$ cat config.mk
export PLATFORM = ihp-sg13g2
export DESIGN_NAME = timer_entry
export DESIGN_NICKNAME = d
export VERILOG_FILES = /design/src/rtl/timer_entry.sv
export SDC_FILE = /design/constraint.sdc
export NUM_CORES = 1
export LEC_CHECK = 0
export BUFFER_PORTS_ARGS = -buffer_cell sg13g2_buf_2
export CAP_MARGIN = 5
export CORE_MARGIN = 20
export CORE_UTILIZATION = 40
export CTS_CLUSTER_DIAMETER = 100
export DETAILED_ROUTE_END_ITERATION = 10
export HOLD_SLACK_MARGIN = 0.03
export PLACE_DENSITY_LB_ADDON = 0.3
export SLEW_MARGIN = 15
export SYNTH_ARGS = -nofsm -noshare
export SYNTH_HDL_FRONTEND = slang
export SYNTH_SLANG_ARGS = --single-unit
$ cat constraint.sdc
create_clock -name clock -period 2.16 [get_ports clock]
set_input_delay 0 -clock clock [delete_from_list [all_inputs] [get_ports clock]]
set_output_delay 0 -clock clock [all_outputs]
set_load 0.005 [all_outputs]
$ cat src/rtl/timer_entry.sv
// Keypad entry controller for a three-digit BCD countdown timer (M:SS).
// Collects digits, validates START and issues a one-cycle active-low load strobe.
module timer_entry (
    input  logic       clock,
    input  logic       clrn,
    input  logic       key_valid,
    input  logic [3:0] key,
    input  logic       busy,
    output logic       loadn,
    output logic [3:0] min_ones,
    output logic [3:0] sec_tens,
    output logic [3:0] sec_ones,
    output logic [1:0] digit_count,
    output logic       err
);

    localparam int unsigned DW = 4;
    localparam int unsigned CW = 2;

    localparam logic [DW-1:0] MAX_DIGIT = DW'(9);
    localparam logic [DW-1:0] MAX_TENS  = DW'(5);
    localparam logic [DW-1:0] KEY_CLEAR = DW'(10);
    localparam logic [DW-1:0] KEY_START = DW'(11);
    localparam logic [CW-1:0] MAX_COUNT = CW'(3);

    typedef enum logic [1:0] {
        IDLE  = 2'd0,
        ENTRY = 2'd1,
        LOAD  = 2'd2
    } state_t;

    state_t        state, state_nxt;
    logic [DW-1:0] min_ones_nxt, sec_tens_nxt, sec_ones_nxt;
    logic [CW-1:0] count_nxt;
    logic          err_nxt, loadn_nxt;

    // State and all outputs are registered together.
    always_ff @(posedge clock or negedge clrn) begin
        if (!clrn) begin
            state       <= IDLE;
            min_ones    <= '0;
            sec_tens    <= '0;
            sec_ones    <= '0;
            digit_count <= '0;
            err         <= 1'b0;
            loadn       <= 1'b1;
        end else begin
            state       <= state_nxt;
            min_ones    <= min_ones_nxt;
            sec_tens    <= sec_tens_nxt;
            sec_ones    <= sec_ones_nxt;
            digit_count <= count_nxt;
            err         <= err_nxt;
            loadn       <= loadn_nxt;
        end
    end

    // Key decode; loadn_nxt is low exactly when entering LOAD so the strobe spans the LOAD cycle.
    always_comb begin
        state_nxt    = state;
        min_ones_nxt = min_ones;
        sec_tens_nxt = sec_tens;
        sec_ones_nxt = sec_ones;
        count_nxt    = digit_count;
        err_nxt      = 1'b0;
        loadn_nxt    = 1'b1;

        case (state)
            LOAD: begin
                state_nxt    = IDLE;
                min_ones_nxt = '0;
                sec_tens_nxt = '0;
                sec_ones_nxt = '0;
                count_nxt    = '0;
            end
            IDLE, ENTRY: begin
                if (key_valid) begin
                    if (key <= MAX_DIGIT) begin
                        if (busy || digit_count == MAX_COUNT) begin
                            err_nxt = 1'b1;
                        end else begin
                            min_ones_nxt = sec_tens;
                            sec_tens_nxt = sec_ones;
                            sec_ones_nxt = key;
                            count_nxt    = digit_count + CW'(1);
                            state_nxt    = ENTRY;
                        end
                    end else if (key == KEY_CLEAR) begin
                        min_ones_nxt = '0;
                        sec_tens_nxt = '0;
                        sec_ones_nxt = '0;
                        count_nxt    = '0;
                        state_nxt    = IDLE;
                    end else if (key == KEY_START) begin
                        if (state == ENTRY && !busy && sec_tens <= MAX_TENS) begin
                            state_nxt = LOAD;
                            loadn_nxt = 1'b0;
                        end else begin
                            err_nxt = 1'b1;
                        end
                    end
                end
            end
            default: begin
                state_nxt = IDLE;
            end
        endcase
    end

endmodule

After elaboration in Yosys (flattened, before gate mapping)

Index checks and enable logic that the tools add are counted.

$add $sub $neg: 1
Order comparisons: 2
Equality and inequality tests: 10
Multiplexer cells: 37
Reductions and logical operators: 9

Operators with widths:

| cell                  | count |
|---|---|
| $mux W4               | 10 |
| $pmux W4 S2           | 3 |
| $mux W2               | 11 |
| $mux W1               | 12 |
| $eq A4 B4 Y1 const B  | 2 |
| $ne A4 B4 Y1 const B  | 2 |
| $reduce_and A4 Y1     | 2 |
| $ne A3 B3 Y1 const B  | 2 |
| $eq A2 B2 Y1 const B  | 2 |
| $le A4 B3 Y1 const B  | 1 |
| $le A4 B4 Y1 const B  | 1 |
| $pmux W2 S2           | 1 |
| $add A2 B1 Y2 const B | 1 |
| $eq A2 B1 Y1 const B  | 1 |
| $logic_and A1 B1 Y1   | 2 |
| $logic_not A2 Y1      | 1 |
| $ne A2 B2 Y1 const B  | 1 |
| $reduce_bool A2 Y1    | 1 |
| $reduce_or A2 Y1      | 1 |
| $logic_not A1 Y1      | 1 |
| $logic_or A1 B1 Y1    | 1 |

Bits in registers: 18
Input port bits: 8
Output and inout bits: 16
Word-level logic and storage cells: 66

Depth between registers and ports, before layout

Gate-level depths: netlist (run 1).

Word-level depth: 9
Depth in mapped cells: 6
Depth with buffers taken out: 4

Worst setup path before layout (run 1)

Ideal clock, no wire load.

Kind: reg-to-reg
Start: reg digit_count[1]
End: reg min_ones[0]
Setup time: 127 ps
Arrival time: 806 ps
Required time: 2033 ps
Slack: 1227 ps
Cell stages (with the launch flop): 7
Buffers on the path: 2
Period minus slack after synthesis: 933 ps
Cell sequence: dfrbpq_1 a21o_1 a221oi_1 buf_4 buf_8 nand3_1 o21ai_1

Cells in the longest elaborated chain, start to end: 4

Ends and longest elaborated chain:

| item                        | RTL line | source |
|---|---|---|
| start, declared             | 13       | `output logic [1:0] digit_count,` |
| start signal, assigned      | 52       | `digit_count <= count_nxt;` |
| $eq A2 B2 Y1                | 79       | `if (busy \|\| digit_count == MAX_COUNT) begin` |
| $logic_or A1 B1 Y1          | 79       |  |
| $ne A3 B3 Y1 (no line)      | -        |  |
| $reduce_and A4 Y1 (no line) | -        |  |
| end signal, assigned        | 49       | `min_ones <= min_ones_nxt;` |
| end, declared               | 10       | `output logic [3:0] min_ones,` |

No other way between the ends.
A chain may end at the register's enable or synchronous reset.

Worst setup path in the final report (run 1)

Start: in key[2]
End: reg min_ones[1]

Cells in the longest elaborated chain, start to end: 4
Elaborated cells between the ends (all ways): 8
Those cells by class: 1 x order compare; 3 x eq/ne; 3 x mux; 1 x reduce/logical

Ends and longest elaborated chain:

| item            | RTL line | source |
|---|---|---|
| start, declared | 7        | `input logic [3:0] key,` |
| $le A4 B4 Y1    | 78       | `if (key <= MAX_DIGIT) begin` |
| $mux W4         | 78       |  |
| $mux W4         | 77       | `if (key_valid) begin` |
| $pmux W4 S2     | 68       | `case (state)` |

Several ways; a longest one is shown, not always the timed one. The select of a mux whose other input is x is not followed.

==> results of run 1 <==
==> worst register-to-register path: cells and delay by family, from the launching register on <==
kind	cells	stage delay (ns)
AND/OR/NAND/NOR	1	0.11
buffers and inverters	2	0.39
AO/OA/AOI/OAI	3	0.49
flip-flops	1	0.22
==> worst max path at each step <==
stage,startpoint,to,slack (ns),cells past startpoint
floorplan,digit_count[1]$_DFFE_PN0P_,min_ones[0]$_DFFE_PN0P_,1.23,6
global placement,digit_count[0]$_DFFE_PN0P_,sec_tens[1]$_DFFE_PN0P_,0.91,6
detailed placement,digit_count[1]$_DFFE_PN0P_,sec_tens[1]$_DFFE_PN0P_,0.86,6
CTS,key[2],sec_tens[1]$_DFFE_PN0P_,0.78,8
global route,key[2],min_ones[2]$_DFFE_PN0P_,0.62,8
finish,key[2],min_ones[1]$_DFFE_PN0P_,0.76,8
==> cell families after synthesis <==
group / Yosys count / synth area share, %
flops: 18 / 54.43
compound gates: 24 / 14.78
buf+inv: 11 / 7.167
simple gates: 46 / 23.63
==> synthesized netlist by cell type, drive strengths merged <==
cell     n  area (um^2)
buf      5        83.46
nor4     1        10.89
nor2b    2        18.14
nand2   18        130.6
inv      6        32.66
nand3   15        136.1
nand4    1        10.89
a221oi   2        29.03
a22oi    2        21.70
nor3     3        27.22
dfrbpq  18        881.8
a21oi    4        36.29
o21ai   14        127.0
nor2     3        21.77
a21o     2        25.40
nand2b   3        27.22
==> registers in the layout, summed over array words and instances (netlist names) <==
signal	cells
digit_count	2
err	1
loadn	1
min_ones	4
sec_ones	4
sec_tens	4
state	2
==> routing by layer <==
metal   GRT usage (%)  wire (um)
Metal3          5.845       1296
Metal4              0        115
Metal5              0          0
Metal2          12.00       1693
==> stage by stage <==
stage	power (mW)	worst slack [ns]	area, um^2
after floorplan	0.6124	1.227	1620
after global placement	0.6693	0.9131	1796
after detailed placement	0.6723	0.8613	1796
after CTS	0.7941	0.7825	1934
after global routing	0.8274	0.6250	1934
final	0.7870	0.7623	1934
==> cell type report <==
type                       instances  share of cell area [%]
multi-input combinational         70                   32.18
clock inverter                     2                  0.5629
sequential                        18                   45.59
timing repair buffer              35                   17.64
clock buffer                       5                   2.345
inverter                           6                   1.689
==> power by group <==
part / switching [mW] / internal, mW
Clock: 0.0695 / 0.0487
Combinational: 0.0616 / 0.0597
Sequential: 0.0252 / 0.522
==> repair_timing <==
item                                    4_1_cts  5_1_grt
hold buffers                                  5        0
hold endpoints to repair                      8        0
endpoints found under the setup margin        0        0
==> qor.csv, run 1 <==
metric,value,unit
largest net degree at the start of global routing,9,
Vias/cell,5.919,
total grt overflow,0,
Die W,103.6,um
post_cts resized,0,
CTS Buf Count,5,
clk sinks,18,
I/O Pins,24,
max-cap violation count,0,
share of cells above drive strength 1,20.59,%
Syn Inst Count,99,
Setup TNS,0,ns
HPWL Detailed,2.392,mm
Critical Path Slowest Stage Cell,dlygate4sd3_1,
CP Class,in2reg,
Hold Crit Class,in2reg,
initial antenna violation count,0,
Reg area,881.8,um^2
Worst Setup Start Kind,input port,
number of global-route vias before repair,800,
YS warnings,1,
worst-path cell chain,"dlygate4sd3_1, buf_2, o21ai_1, a221oi_1, buf_1, buf_1, nand3_1, o21ai_1",
RSZ-0062 raised after global routing,no,
DR iter-0 viols,78,
H-tree depth,2,
WL/cell,22.82,um
Starting Density,42.28,%
PD cells,406.9,nW/um^2
# fillers,235,
most frequent cells in the layout,"buf_2 (28), nand2_1 (18), dfrbpq_1 (18), nand3_1 (15), o21ai_1 (14)",
Total GRT Usage,4.248,%
Tap Cells,0,
HP Start,key[3],
Tcrit/Tclk final,64.71,%
Mapped Nets,107,
fin util,50.47,%
critical path peak fanout,8,
"Clk pin slew, worst setup/hold paths",0.05,ns
first-pass GRT wire length,4.917,mm
n_diodes,0,
DP Cell Count,124,
Port Buffers,23,
Relative slew margins,88.02,%
CTS Buffer Depth,2,
"most common cell after layout, fill and taps aside",buf_2,
first drt pass iteration count,4,
worst hold margin,0.06047,ns
P_leak,126.7,nW
final RePlAce weighted congestion,0.4885,
setup violators final,0,
R2R Setup Slk,0.82,ns
Multi-input gate area,622.3,um^2
sequential fraction of the synthesis area,54.43,%
DIE AREA,10740,um^2
Root Driver,buf_2,
final wirelength,3.104,mm
"CP delay by family, top",buffers and inverters,
Yosys reg bits,18,
final slew viol count,0,
crit path DAT,1.45,ns
"non-filler cells, final",136,
Netlist cell types,18,
skew final,0.006304,ns
synthesized area,1620,um^2
peak supply drop,2466,uV
WHS Path Cells,3,
number of cells on the worst reg-to-reg path,6,
Avg Synthesized Cell Area,16.37,um^2
Remaining DRCs,0,
worst path required time,2.21,ns
Fin. Hold Viols,0,
status,completed,
num rows,16,
Final ANT Viol Nets,0,
worst flop-to-flop path endpoint,min_ones[1]$_DFFE_PN0P_,
f_max,715.5,MHz
max-fanout violation count,0,
"Area growth, synth to finish",19.37,%
CP max stage delay,0.35,ns
CTS tree,done,
Worst-Margin Slew,0.3004,ns
Die H,103.6,um
worst min-delay path endpoint,sec_ones[3]$_DFFE_PN0P_,
Worst Path Buf+Inv,4,
R2R Path Start,digit_count[0]$_DFFE_PN0P_,
CP endpoint kind,flop,
vias,805,
Period minus WS final,1.398,ns
clock latency on the worst-skew pair,0.18,ns
core area,3832,um^2
fin nets,144,
Post-CTS Setup Inserts,0,
Note: power is estimated with default switching activity, not from simulation.
==> run 2: changes to the inputs <==
==> constraint.sdc (replaced) <==
create_clock -name clock -period 1.4 [get_ports clock]
set_input_delay 0 -clock clock [delete_from_list [all_inputs] [get_ports clock]]
set_output_delay 0 -clock clock [all_outputs]
set_load 0.005 [all_outputs]
==> qor.csv, run 2 (synthesis gave the netlist of run 1 again) <==
metric,value,unit,change
status,completed,,
P_leak,124.1,nW,-2.1%
max-cap violation count,0,,unchanged
f_max,804.7,MHz,
Total GRT Usage,4.404,%,+0.16 points
"non-filler cells, final",138,,+1.5%
PD cells,627.0,nW/um^2,+54%
Switch Pwr,252.8,uW,+62%
WL/cell,22.97,um,+0.65%
Die H,103.6,um,unchanged
CTS Buffer Depth,2,,unchanged
Tcrit/Tclk final,88.76,%,
Worst-Margin Slew,0.2847,ns,-0.01567 ns
final slew viol count,0,,unchanged
Area after DPL,1804,um^2,+0.40%
"Area growth, synth to finish",20.83,%,
largest net degree at the start of global routing,9,,unchanged
final RePlAce weighted congestion,0.4874,,-0.23%
core area,3832,um^2,unchanged
CTS tree,done,,
Final ANT Viol Nets,0,,unchanged
most frequent cells in the layout,"buf_2 (28), nand2_1 (18), dfrbpq_1 (18), nand3_1 (15), o21ai_1 (14)",,
Vias/cell,5.978,,+1.0%
Worst Setup Start Kind,input port,,
Post-CTS Setup Inserts,0,,unchanged
final wirelength,3.170,mm,+2.1%
Port Buffers,23,,unchanged
crit path DAT,1.32,ns,-0.13 ns
Setup TNS,0,ns,unchanged
Multi-input gate area,622.3,um^2,unchanged
Die W,103.6,um,unchanged
"most common cell after layout, fill and taps aside",buf_2,,
Gate power share,15.5,%,about the same
Hold Crit Class,in2reg,,
peak supply drop,4722,uV,+91%
switching portion of total power,20.60,%,+0.74 points
CP max stage delay,0.36,ns,about the same
# fillers,235,,unchanged
worst-path cell chain,"dlygate4sd3_1, buf_2, o21ai_1, a221oi_1, buf_1, buf_1, o21ai_1",,
DP Cell Count,125,,+0.81%
CTS Hold Bufs,6,,+1
first-pass GRT wire length,4.975,mm,+1.2%
critical path peak fanout,8,,unchanged
post_cts resized,0,,unchanged
skew final,0.01519,ns,+0.008884 ns
worst path required time,1.48,ns,-0.73 ns
vias,825,,+2.5%
Period minus WS final,1.243,ns,
n_diodes,0,,unchanged
Tap Cells,0,,unchanged
Critical Path Slowest Stage Cell,dlygate4sd3_1,,
fin nets,146,,+1.4%
Root Driver,buf_2,,
fin util,51.09,%,+0.62 points
CP Class,in2reg,,
Reg area,881.8,um^2,unchanged
Remaining DRCs,0,,unchanged
clock latency on the worst-skew pair,0.20,ns,+0.02 ns
CTS Buf Count,5,,unchanged
"final std cell area, no fill",1958,um^2,+1.2%
first drt pass iteration count,4,,unchanged
num rows,16,,unchanged
Int Pwr,974.6,uW,+55%
Starting Density,42.28,%,unchanged
HPWL Detailed,2.431,mm,+1.6%
share of cells above drive strength 1,20.29,%,-0.30 points
DIE AREA,10740,um^2,unchanged
clk sinks,18,,unchanged
RSZ-0062 raised after global routing,no,,
initial antenna violation count,0,,unchanged
Relative slew margins,88.65,%,+0.62 points
Clk pwr share,15.8,%,+0.8 points
total grt overflow,0,,unchanged
I/O Pins,24,,unchanged
Sequential Power Share,68.7,%,-0.9 points
Fin. Hold Viols,0,,unchanged
DR iter-0 viols,39,,-50%
total power,1.228,mW,+56%
number of global-route vias before repair,837,,+4.6%
setup violators final,0,,unchanged
Largest regs,"min_ones x4, sec_ones x4, sec_tens x4",,
CP endpoint kind,flop,,
H-tree depth,2,,unchanged
max-fanout violation count,0,,unchanged
"Clk pin slew, worst setup/hold paths",0.07,ns,+0.02 ns
==> run 2: worst paths after layout <==
check,slack [ns],startpoint,end,cells past startpoint
min reg2reg,0.30,min_ones[2]$_DFFE_PN0P_,min_ones[2]$_DFFE_PN0P_,2
max in group asynchronous,0.75,clrn,err$_DFF_PN0_,3
min in group asynchronous,0.37,clrn,sec_tens[1]$_DFFE_PN0P_,2
min,0.04,busy,digit_count[1]$_DFFE_PN0P_,4
max,0.16,key[2],min_ones[1]$_DFFE_PN0P_,7
max reg2reg,0.22,digit_count[0]$_DFFE_PN0P_,min_ones[1]$_DFFE_PN0P_,5
==> run 2: layout make-up <==
class	count	share of cell area [%]
Sequential cell	18	45.04
Multi-Input combinational cell	70	31.79
Timing Repair Buffer	37	18.63
Clock buffer	5	2.317
Inverter	6	1.668
Clock inverter	2	0.5561
==> run 2: power by group through the flow <==
stage	Combinational (mW)	Sequential (mW)	Clock (mW)
6_report	0.190	0.843	0.194
5_1_grt	0.216	0.850	0.220
4_1_cts	0.194	0.845	0.200
3_5_place_dp	0.183	0.857	0
3_3_place_gp	0.180	0.853	0
2_1_floorplan	0.0934	0.851	0
==> run 2: worst max-delay path, delay by kind of cell <==
family / cells / cell delay, ns
buffers and inverters: 4 / 0.82
AO/OA/AOI/OAI: 3 / 0.51
==> run 2: metal layers <==
metal | up-vias | GRT usage, % | wire, um
Metal3 | 4 | 6.520 | 1400
Metal4 | 0 | 0 | 36
Metal1 | 436 | - | -
Metal2 | 385 | 11.82 | 1733
Metal5 | - | 0 | 0
==> run 2: per-stage QoR <==
step                      setup slack (ns)  hold WS, ns
after CTS                           0.1902      0.03690
after global routing               0.06932      0.03294
after detailed placement            0.2605       0.2062
final                               0.1573      0.04298
after global placement              0.3056       0.2014
after floorplan                     0.4668      0.09701
==> run 3: changes to the inputs <==
==> constraint.sdc (replaced) <==
create_clock -name clock -period 1.4 [get_ports clock]
set_input_delay 0.14 -clock clock [delete_from_list [all_inputs] [get_ports clock]]
set_output_delay 0.14 -clock clock [all_outputs]
set_load 0.005 [all_outputs]
==> qor.csv, run 3 (synthesis gave the netlist of run 1 again) <==
metric,value,unit,change
"non-filler cells, final",132,,-4.3%
fin util,48.58,%,-2.5 points
worst min-delay path endpoint,sec_ones[1]$_DFFE_PN0P_,,
H-tree depth,2,,unchanged
PD cells,649.8,nW/um^2,+3.6%
I/O Pins,24,,unchanged
worst hold margin,0.1492,ns,+0.1062 ns
Starting Density,42.28,%,unchanged
Root Driver,buf_2,,
"final std cell area, no fill",1862,um^2,-4.9%
Die W,103.6,um,unchanged
post_cts resized,0,,unchanged
first drt pass iteration count,4,,unchanged
initial antenna violation count,0,,unchanged
worst flop-to-flop path endpoint,sec_tens[1]$_DFFE_PN0P_,,
max-cap violation count,0,,unchanged
worst path required time,1.46,ns,-0.02 ns
Die H,103.6,um,unchanged
DP Cell Count,125,,unchanged
HP Start,key[1],,
"Area growth, synth to finish",14.89,%,
Largest regs,"min_ones x4, sec_ones x4, sec_tens x4",,
peak supply drop,5311,uV,+12%
skew final,0.007903,ns,-0.007285 ns
Port Buffers,23,,unchanged
Relative slew margins,92.24,%,+3.6 points
CTS Buffer Depth,2,,unchanged
share of cells above drive strength 1,21.97,%,+1.7 points
Tap Cells,0,,unchanged
Area after DPL,1805,um^2,+0.10%
"Clk pin slew, worst setup/hold paths",0.06,ns,about the same
RSZ-0062 raised after global routing,no,,
status,completed,,
num rows,16,,unchanged
clk sinks,18,,unchanged
R2R Path Start,digit_count[0]$_DFFE_PN0P_,,
HPWL Detailed,2.292,mm,-5.7%
DR iter-0 viols,52,,+33%
most frequent cells in the layout,"buf_2 (29), nand2_1 (18), dfrbpq_1 (18), nand3_1 (15), o21ai_1 (14)",,
CP endpoint kind,flop,,
Remaining DRCs,0,,unchanged
R2R Setup Slk,0.23,ns,about the same
# fillers,241,,+2.6%
Total GRT Usage,4.277,%,-0.13 points
total grt overflow,0,,unchanged
Worst Setup Start Kind,flop,,
CTS tree,done,,
critical path peak fanout,8,,unchanged
P_leak,129.3,nW,+4.2%
final wirelength,2.966,mm,-6.4%
Vias/cell,6.030,,+0.87%
clock latency on the worst-skew pair,0.19,ns,about the same
number of global-route vias before repair,804,,-3.9%
Tcrit/Tclk final,83.77,%,-5.0 points
CP startpoint,digit_count[0]$_DFFE_PN0P_,,
Hold Crit Class,in2reg,,
n_diodes,0,,unchanged
WHS Path Cells,3,,-1
core area,3832,um^2,unchanged
max-fanout violation count,0,,unchanged
Period minus WS final,1.173,ns,-0.06988 ns
WL/cell,22.47,um,-2.2%
first-pass GRT wire length,4.932,mm,-0.86%
final worst slack,0.2272,ns,+0.06988 ns
Reg area,881.8,um^2,unchanged
fin nets,140,,-4.1%
final slew viol count,0,,unchanged
CTS Buf Count,5,,unchanged
"most common cell after layout, fill and taps aside",buf_2,,
Post-CTS Setup Inserts,0,,unchanged
crit path DAT,1.23,ns,-0.09 ns
Final ANT Viol Nets,0,,unchanged
total power,1.210,mW,-1.5%
final RePlAce weighted congestion,0.4879,,+0.10%
number of cells on the worst reg-to-reg path,6,,+1
largest net degree at the start of global routing,9,,unchanged
Multi-input gate area,622.3,um^2,unchanged
f_max,852.6,MHz,+6.0%
Worst-Margin Slew,0.1945,ns,-0.09017 ns
setup violators final,0,,unchanged
Setup TNS,0,ns,unchanged
DIE AREA,10740,um^2,unchanged
vias,796,,-3.5%
Setup WS pre-CTS,0.2406,ns,-0.01988 ns
CTS Hold Bufs,0,,-6
Fin. Hold Viols,0,,unchanged
CP Class,reg2reg,,
run 3: report_power, final:
group / internal (mW) / switching [mW] / total (mW)
sequential: 0.805 / 0.0391 / 0.845
clock: 0.0752 / 0.112 / 0.187
combinational: 0.0857 / 0.0923 / 0.178
run 3: area by class of cell:
type | instances | area share [%]
Clock buffer | 5 | 2.437
Timing Repair Buffer | 31 | 14.42
Clock inverter | 2 | 0.5848
Multi-Input combinational cell | 70 | 33.43
Sequential cell | 18 | 47.37
Inverter | 6 | 1.754
run 3: routing by layer:
metal,global-route usage [%],vias up,wire [um]
Metal5,0,-,0
Metal4,0,0,77
Metal3,6.081,10,1302
Metal2,11.82,364,1587
Metal1,-,422,-
run 3: worst max-delay path by stage:
stage                                          to  slack, ns  depth (start not counted)
final                     sec_tens[1]$_DFFE_PN0P_       0.23                          6
after CTS                 sec_tens[1]$_DFFE_PN0P_       0.23                          6
after floorplan           min_ones[0]$_DFFE_PN0P_       0.47                          6
after detailed placement  min_ones[1]$_DFFE_PN0P_       0.24                          7
after global routing      sec_tens[1]$_DFFE_PN0P_       0.11                          6
after global placement    min_ones[2]$_DFFE_PN0P_       0.26                          7
run 3: critical path, stage by stage, from the launching register on:
cell,delay (ns)
dfrbpq_1,0.22
a21o_1,0.14
a221oi_1,0.15
buf_1,0.18
buf_1,0.19
nand3_1,0.11
o21ai_1,0.05
